===== src/rtl/uart_tx_arbiter.sv =====
// uart_tx_arbiter: two requesters share one UART transmitter. Grants are held for a
// whole frame (until a byte flagged "last" completes), frames alternate round-robin
// under contention, and a stalled frame is aborted after TIMEOUT cycles.
module uart_tx_arbiter #(
  parameter int          D_BIT   = 7,
  parameter logic [15:0] TIMEOUT = 16'd50000
) (
  input  logic           clk,
  input  logic           rst_n,
  input  logic           req0,
  input  logic           req1,
  input  logic [D_BIT:0] dato0,
  input  logic [D_BIT:0] dato1,
  input  logic           last0,
  input  logic           last1,
  output logic           ack0,
  output logic           ack1,
  input  logic           tx_done,
  output logic           tx_start,
  output logic [D_BIT:0] tx_dato_in,
  output logic [1:0]     gnt,
  output logic           busy,
  output logic           err
);

  typedef enum logic [2:0] {IDLE, LOAD, START, WAIT, HOLD} state_e;

  // Last counter value that still counts as "in time"; reaching it without an exit aborts.
  localparam logic [15:0] TIMEOUT_LAST = TIMEOUT - 16'd1;

  state_e         state_q, state_d;
  logic [1:0]     gnt_q, gnt_d;
  logic           last_served_q, last_served_d;
  logic           last_q, last_d;
  logic [D_BIT:0] tx_dato_q, tx_dato_d;
  logic           tx_start_q, tx_start_d;
  logic [1:0]     ack_q, ack_d;
  logic           err_q, err_d;
  logic [15:0]    cnt_q, cnt_d;

  logic           grant_req;
  logic           grant_last;
  logic [D_BIT:0] grant_dato;
  logic           expired;
  logic           abort;

  // Once a grant is locked, only the granted requester's signals matter.
  always_comb begin
    grant_req  = gnt_q[1] ? req1  : req0;
    grant_last = gnt_q[1] ? last1 : last0;
    grant_dato = gnt_q[1] ? dato1 : dato0;
    expired    = (cnt_q == TIMEOUT_LAST);
  end

  // Next-state and registered-output decisions for the frame FSM.
  always_comb begin
    state_d       = state_q;
    gnt_d         = gnt_q;
    last_served_d = last_served_q;
    last_d        = last_q;
    tx_dato_d     = tx_dato_q;
    tx_start_d    = 1'b0;
    ack_d         = 2'b00;
    err_d         = 1'b0;
    abort         = 1'b0;

    case (state_q)
      IDLE: begin
        if (req0 || req1) begin
          // Requester 0 wins a tie only when requester 1 was served last.
          if (req0 && (!req1 || last_served_q)) begin
            gnt_d = 2'b01;
          end else begin
            gnt_d = 2'b10;
          end
          ack_d   = gnt_d;
          state_d = LOAD;
        end
      end
      LOAD: begin
        tx_dato_d  = grant_dato;
        last_d     = grant_last;
        tx_start_d = 1'b1;
        state_d    = START;
      end
      START: begin
        state_d = WAIT;
      end
      WAIT: begin
        // A byte completing on the expiry cycle still counts as completed.
        if (tx_done) begin
          if (last_q) begin
            last_served_d = gnt_q[1];
            gnt_d         = 2'b00;
            state_d       = IDLE;
          end else if (grant_req) begin
            ack_d   = gnt_q;
            state_d = LOAD;
          end else begin
            state_d = HOLD;
          end
        end else if (expired) begin
          abort = 1'b1;
        end
      end
      HOLD: begin
        if (grant_req) begin
          ack_d   = gnt_q;
          state_d = LOAD;
        end else if (expired) begin
          abort = 1'b1;
        end
      end
      default: begin
        gnt_d   = 2'b00;
        state_d = IDLE;
      end
    endcase

    if (abort) begin
      err_d         = 1'b1;
      gnt_d         = 2'b00;
      last_served_d = gnt_q[1];
      state_d       = IDLE;
    end
  end

  // The timeout counter runs across WAIT and HOLD of one byte and restarts otherwise.
  always_comb begin
    cnt_d = 16'd0;
    if ((state_q == WAIT || state_q == HOLD) && (state_d == WAIT || state_d == HOLD)) begin
      cnt_d = cnt_q + 16'd1;
    end
  end

  // State and output registers; reset abandons any frame in flight.
  always_ff @(posedge clk or negedge rst_n) begin
    if (!rst_n) begin
      state_q       <= IDLE;
      gnt_q         <= 2'b00;
      last_served_q <= 1'b1;
      last_q        <= 1'b0;
      tx_dato_q     <= '0;
      tx_start_q    <= 1'b0;
      ack_q         <= 2'b00;
      err_q         <= 1'b0;
      cnt_q         <= 16'd0;
    end else begin
      state_q       <= state_d;
      gnt_q         <= gnt_d;
      last_served_q <= last_served_d;
      last_q        <= last_d;
      tx_dato_q     <= tx_dato_d;
      tx_start_q    <= tx_start_d;
      ack_q         <= ack_d;
      err_q         <= err_d;
      cnt_q         <= cnt_d;
    end
  end

  assign ack0       = ack_q[0];
  assign ack1       = ack_q[1];
  assign tx_start   = tx_start_q;
  assign tx_dato_in = tx_dato_q;
  assign gnt        = gnt_q;
  assign busy       = (state_q != IDLE);
  assign err        = err_q;

endmodule


===== config.mk =====
export PLATFORM = ihp-sg13g2
export DESIGN_NAME = uart_tx_arbiter
export DESIGN_NICKNAME = d
export VERILOG_FILES = /design/src/rtl/uart_tx_arbiter.sv
export SDC_FILE = /design/constraint.sdc
export NUM_CORES = 1
export LEC_CHECK = 0
export ABC_AREA = 1
export BUFFER_PORTS_ARGS = -buffer_cell sg13g2_buf_2
export CAP_MARGIN = 20
export CORE_ASPECT_RATIO = 1.75
export CORE_MARGIN = 20
export CORE_UTILIZATION = 40
export DETAILED_ROUTE_END_ITERATION = 10
export GPL_TIMING_DRIVEN = 0
export SLEW_MARGIN = 10
export SYNTH_ARGS = -nofsm -noshare
export SYNTH_HDL_FRONTEND = slang
export SYNTH_SLANG_ARGS = --single-unit

===== constraint.sdc =====
create_clock -name clk -period 1.76 [get_ports clk]
set_input_delay 0.176 -clock clk [delete_from_list [all_inputs] [get_ports clk]]
set_output_delay 0.176 -clock clk [all_outputs]
set_load 0.005 [all_outputs]

==> impl_metrics.csv, run 1 <==
group,metric,value,unit
status,status,"complete, no violations",
grt,gr-total-overflow,0,
floorplan,fp.dieH,155.5,um
sta,clock_skew,0.003754,ns
logic_synthesis,synth_nets,221,
detailed_routing,final_antenna_net_count,0,
clocking,numCtsBuffers,9,
sta,fanout_violations,0,
power,irDropWorstVdd,7.542,mV
sta,finalSetupViolations,0,
floorplan,core,7209,um^2
placement,dp_cells,245,
logic_synthesis,synth_cell_types,22,
grt,track_usage,5.195,%
clocking,holdBufCountCts,0,
setup_path,endpoint_kind,"flip-flop",
placement,post_dp_cell_area,3458,um^2
finish,areaGrowthSynthToFinish,19.81,%
finish,antennaDiodeCount,0,
setup_path,critPathRequiredTime,1.86,ns
detailed_routing,drtIter0Drc,55,
logic_synthesis,synthMuxAreaShare,0,%
setup_path,arrival,1.74,ns
floorplan,die_area,16490,um^2
clocking,cts_root_buffer,"buf_4",
logic_synthesis,synth-xor-area-share,0,%
logic_synthesis,netlist_instances,198,
detailed_routing,wl,5.644,mm
detailed_routing,wl_per_cell,21.46,um
grt,antenna_found_initial,0,
finish,nets,283,
sta,period_share,93.05,%
logic_synthesis,synth-seq-cells,35,
detailed_routing,drtPass1Iterations,4,
finish,finish.utilization,50.69,%
logic_synthesis,synth_compound_area_share,10.59,%
setup_path,critPathLaunchType,"flip-flop",
sta,fmaxAchievable,0.6106,GHz
grt,grt_pass1_wl,8.935,mm
sta,worstMarginPinSlew,0.2544,ns
clocking,numClockSinks,35,
clocking,tritoncts,"built",
sta,period_minus_slack,1.638,ns
finish,design_area,3654,um^2
power,finalPower,2.342,mW
placement,gp_congestion,0.5240,
clocking,clock_latency,0.22,ns
sta,fin_tns_setup,0,ns
clocking,htree_levels,3,
placement,port_buffers,37,
placement,dp_slack,0.07594,ns
floorplan,taps,0,
grt,grt_pass1_vias,1437,
finish,drive_gt1_share,22.05,%
logic_synthesis,synth.avg_cell_area,15.40,um^2
floorplan,die_w,106.0,um
detailed_routing,drc_errors,0,
clocking,clk_path_buf_depth,2,
sta,relSlewSlack,89.85,%
setup_path,worstSetupPathType,"flip-flop to flip-flop",
floorplan,io_pins,38,
setup_path,critical_path.max_fanout,8,
run,maxCapViolations,0,
logic_synthesis,seq_area_frac_synth,56.22,%
finish,filler_cell_count,447,
sta,whs,0.1388,ns
finish,final_cells,263,
sta,hold_violations,0,
floorplan,rows,29,
grt,grt_max_degree,9,
sta,slew_viol_final,0,
power,powerDensity,641.0,nW/um^2
power,power_leakage,233.6,nW
logic_synthesis,synth_simple_gate_area_share,26.35,%
detailed_routing,avgViaCountPerCell,5.418,
logic_synthesis,synth_comb_area_leader,"simple AND/OR/NAND/NOR gates",
sta,setup_ws,0.1224,ns
floorplan,start_util,42.31,%
logic_synthesis,ys_warn_count,1,
hold_path,hp-class,"input pin to asynchronous set/reset pin",
placement,dp_hpwl,4.505,mm
logic_synthesis,synthesis.area,3050,um^2
detailed_routing,dr_total_vias,1425,
clocking,clkTransAtPathRegs,0.04,ns
-- critical path, stage by stage (launching register included) --
cell	delay, ns
dfrbpq_1	0.22
inv_1	0.04
nor3_1	0.14
inv_1	0.09
o21ai_1	0.14
nand3_1	0.23
and2_1	0.14
nand2_1	0.05
a22oi_1	0.11
inv_2	0.08
buf_4	0.11
buf_2	0.12
nor3_1	0.05
-- logic make-up (layout without fill, tap and decap cells) --
kind of cell           after synthesis  in the layout
AO/OA/AOI/OAI                       35             35
buffers and inverters               35            100
AND/OR/NAND/NOR                     93             93
flip-flops                          35             35
-- power breakdown --
part | internal [mW] | switching [mW]
logic | 0.244 | 0.329
clock network | 0.195 | 0.183
registers | 1.32 | 0.0688
total | 1.76 | 0.580
-- registers in the layout, summed over array words and instances, names as in the netlist --
name	count
cnt_q	16
tx_dato_in	8
state_q	3
ack_q	2
gnt	2
err	1
last_q	1
last_served_q	1
tx_start	1
-- synth_stat cells --
| library cell | n | share of area [%] |
|---|---|---|
| nand2b_1 | 11 | 3.3 |
| a21oi_1 | 12 | 3.6 |
| nor2_1 | 34 | 8.1 |
| o21ai_1 | 21 | 6.2 |
| nand2_1 | 11 | 2.6 |
| nand2_2 | 3 | 1.1 |
| nor4_1 | 1 | 0.36 |
| a21o_1 | 1 | 0.42 |
| inv_1 | 29 | 5.2 |
| nor2b_1 | 1 | 0.30 |
| a22oi_1 | 1 | 0.36 |
| and2_1 | 2 | 0.59 |
| buf_1 | 4 | 0.95 |
| nand3_1 | 4 | 1.2 |
| and3_1 | 1 | 0.42 |
| nor3_1 | 18 | 5.4 |
| dfrbpq_1 | 35 | 56 |
| inv_2 | 1 | 0.24 |
| nor2b_2 | 1 | 0.42 |
| nand4_1 | 3 | 1.1 |
| nor3_2 | 3 | 1.6 |
| buf_4 | 1 | 0.48 |
-- placed cells by master (no fill, tap or decap) --
cell,n
a21o_1,1
a21oi_1,12
a22oi_1,1
and2_1,2
and3_1,1
buf_1,17
buf_2,38
buf_4,10
dfrbpq_1,35
inv_1,34
inv_2,1
nand2_1,10
nand2_2,4
nand2b_1,11
nand3_1,4
nand4_1,3
nor2_1,33
nor2_2,1
nor2b_1,1
nor2b_2,1
nor3_1,18
nor3_2,3
nor4_1,1
o21ai_1,21
-- layer usage --
layer / wire length (um) / vias to the layer above / track usage (%)
Metal4: 141 / 0 / 0
Metal1: - / 794 / -
Metal2: 3341 / 603 / 14.67
Metal3: 2162 / 28 / 7.035
Metal5: 0 / - / 0
-- timing repair --
action,CTS,global route
endpoints found under the hold margin,0,0
endpoints found under the setup margin,0,8
setup buffers,0,4
gates resized for setup,0,3
-- layout make-up --
type / count / area (um^2) / share of cell area [%]
clock inverter: 5 / 27.22 / 0.7448
clock buffer: 9 / 130.6 / 3.575
timing repair buffer: 51 / 439.1 / 12.02
sequential: 35 / 1715 / 46.92
buffer: 5 / 43.55 / 1.192
multi-input combinational: 128 / 1134 / 31.03
inverter: 30 / 165.1 / 4.518
-- path summary, 6_finish.rpt --
path	start	end	slack, ns	cells past startpoint
worst max-delay path	state_q[2]$_DFF_PN0_	cnt_q[13]$_DFF_PN0_	0.12	12
worst min-delay path	rst_n	state_q[0]$_DFF_PN0_	0.14	1
worst max register to register	state_q[2]$_DFF_PN0_	cnt_q[13]$_DFF_PN0_	0.12	12
worst min register to register	cnt_q[0]$_DFF_PN0_	cnt_q[0]$_DFF_PN0_	0.28	1
max in group asynchronous	rst_n	last_served_q$_DFFE_PN1P_	1.05	3
min in group clk	dato1[6]	tx_dato_in[6]$_DFFE_PN0P_	0.17	3
No activity file was read; power rests on OpenSTA's default activity.
==> run 2, diff against run 1 <==
==> constraint.sdc (replaced) <==
create_clock -name clk -period 1.9 [get_ports clk]
set_input_delay 0.19 -clock clk [delete_from_list [all_inputs] [get_ports clk]]
set_output_delay 0.19 -clock clk [all_outputs]
set_load 0.005 [all_outputs]
==> impl_metrics.csv, run 2 (synthesis results as in run 1) <==
group,metric,value,unit
setup_path,crit_path_top_delay_cell,"dfrbpq_1",
detailed_routing,final_antenna_net_count,0,
setup_path,critPathLaunchType,"flip-flop",
detailed_routing,avgViaCountPerCell,5.531,
setup_path,crit_chain,"inv_1 -> nor2_1 -> nand2_1 -> o21ai_1 -> a21oi_1 -> nand2b_1 -> and2_1 -> nand2_1 -> a22oi_1 -> inv_2 -> buf_4 -> buf_1 -> nor3_1",
detailed_routing,drc_errors,0,
floorplan,core,7209,um^2
finish,layout_commonest_cell,"buf_2",
grt,grt_max_degree,9,
finish,largest_reg_flops,16,
power,powerDensity,592.7,nW/um^2
run,maxCapViolations,0,
sta,relSlewSlack,89.88,%
floorplan,taps,0,
sta,slew_viol_final,0,
grt,track_usage,5.195,%
placement,gp_congestion,0.5240,
setup_path,rr_endpoint,"cnt_q[10]$_DFF_PN0_",
sta,period_minus_slack,1.654,ns
status,status,"complete, no violations",
sta,fmaxAchievable,0.6044,GHz
finish,regMostFlops,"cnt_q",
sta,worstMarginPinSlew,0.2536,ns
power,power_leakage,234.6,nW
setup_path,endpoint_kind,"flip-flop",
clocking,numCtsBuffers,9,
grt,grt_pass1_wl,8.935,mm
placement,dp_hpwl,4.505,mm
finish,multiInputGateArea,1127,um^2
setup_path,rr_worst_depth,13,
grt,grt_pass1_vias,1437,
setup_path,worst_path_most_repeated_cell,"nand2_1",
clocking,clkTransAtPathRegs,0.04,ns
setup_path,critical_path.max_fanout,8,
setup_path,critPathMaxStageDelay,0.21,ns
sta,fanout_violations,0,
sta,fin_tns_setup,0,ns
sta,clock_skew,0.003568,ns
sta,period_share,87.08,%
sta,hold_violations,0,
detailed_routing,drtIter0Drc,74,
finish,final_cell_mix,"buf_2 (37), dfrbpq_1 (35), inv_1 (34), nor2_1 (34), o21ai_1 (21)",
setup_path,worstSetupPathType,"flip-flop to flip-flop",
power,irDropWorstVdd,6.960,mV
detailed_routing,drtPass1Iterations,4,
placement,port_buffers,37,
detailed_routing,dr_total_vias,1438,
sta,finalSetupViolations,0,
placement,dp_cells,245,
floorplan,fp.dieH,155.5,um
clocking,holdBufCountCts,0,
floorplan,die_area,16490,um^2
finish,register_area,1715,um^2
finish,nets,280,
detailed_routing,wl_per_cell,21.29,um
finish,finish.utilization,50.26,%
floorplan,die_w,106.0,um
detailed_routing,wl,5.535,mm
finish,drive_gt1_share,21.15,%
finish,filler_cell_count,450,
clocking,ctsResizeCount,0,
clocking,htree_levels,3,
setup_path,critPathRequiredTime,1.99,ns
clocking,cts_root_buffer,"buf_4",
setup_path,reg2reg_from,"state_q[1]$_DFF_PN0_",
floorplan,start_util,42.31,%
clocking,tritoncts,"built",
grt,antenna_found_initial,0,
setup_path,arrival,1.74,ns
finish,final_cells,260,
finish,antennaDiodeCount,0,
clocking,clock_latency,0.22,ns
floorplan,rows,29,
setup_path,r2r_slack,0.25,ns
hold_path,hp-class,"input pin to asynchronous set/reset pin",
grt,gr-total-overflow,0,
finish,areaGrowthSynthToFinish,18.80,%
clocking,clk_path_buf_depth,2,
sta,rsz0062_at_grt,"no",
floorplan,io_pins,38,
clocking,numClockSinks,35,
run 2: through the flow:
stage          hold WS (ns)  total power, mW  area, um^2  setup slack, ns
2_1_floorplan        0.2572            1.580        3050           0.5621
3_3_place_gp         0.2718            1.781        3386           0.3392
3_5_place_dp         0.2769            1.819        3458           0.2159
4_1_cts              0.1426            2.168        3616           0.1929
5_1_grt              0.1346            2.272        3623          0.02156
6_report             0.1531            2.148        3623           0.2455
run 2: per-layer routing:
| metal | wire length (um) | GRT usage (%) | up-vias |
|---|---|---|---|
| Metal4 | 195 | 0 | 0 |
| Metal3 | 2183 | 7.035 | 23 |
| Metal1 | - | - | 791 |
| Metal5 | 0 | 0 | - |
| Metal2 | 3156 | 14.67 | 624 |
run 2: timing repair:
item                       CTS  global route
setup buffers                0             1
setup endpoints to repair    0             1
hold endpoints to repair     0             0
run 2: worst max path at each step:
stage / startpoint / endpoint / slack (ns) / cells past startpoint
4_1_cts: state_q[1]$_DFF_PN0_ / cnt_q[10]$_DFF_PN0_ / 0.19 / 12
6_report: state_q[1]$_DFF_PN0_ / cnt_q[10]$_DFF_PN0_ / 0.25 / 13
3_3_place_gp: cnt_q[0]$_DFF_PN0_ / cnt_q[15]$_DFF_PN0_ / 0.34 / 9
2_1_floorplan: cnt_q[0]$_DFF_PN0_ / cnt_q[15]$_DFF_PN0_ / 0.56 / 9
5_1_grt: state_q[1]$_DFF_PN0_ / cnt_q[10]$_DFF_PN0_ / 0.02 / 13
3_5_place_dp: state_q[1]$_DFF_PN0_ / cnt_q[10]$_DFF_PN0_ / 0.22 / 12
run 2: report_power, final:
| group | internal (mW) | switching (mW) | total, mW |
|---|---|---|---|
| clock | 0.181 | 0.169 | 0.350 |
| combinational | 0.215 | 0.295 | 0.511 |
| sequential | 1.22 | 0.0622 | 1.29 |
| total | 1.62 | 0.526 | 2.15 |
run 2: cell type report:
type                    count  share of cell area [%]
flip-flops and latches     35                   47.32
multi-input cells         128                   31.10
repair buffers             48                   11.47
inverters                  30                   4.557
clock buffers               9                   3.605
plain buffers               5                   1.202
clock inverters             5                  0.7511
run 2: critical path: cells and delay by family (launching register included):
| family | cells | cell delay (ns) |
|---|---|---|
| flip-flops | 1 | 0.21 |
| AND/OR/NAND/NOR | 6 | 0.52 |
| AO/OA/AOI/OAI | 3 | 0.43 |
| buffers and inverters | 4 | 0.36 |
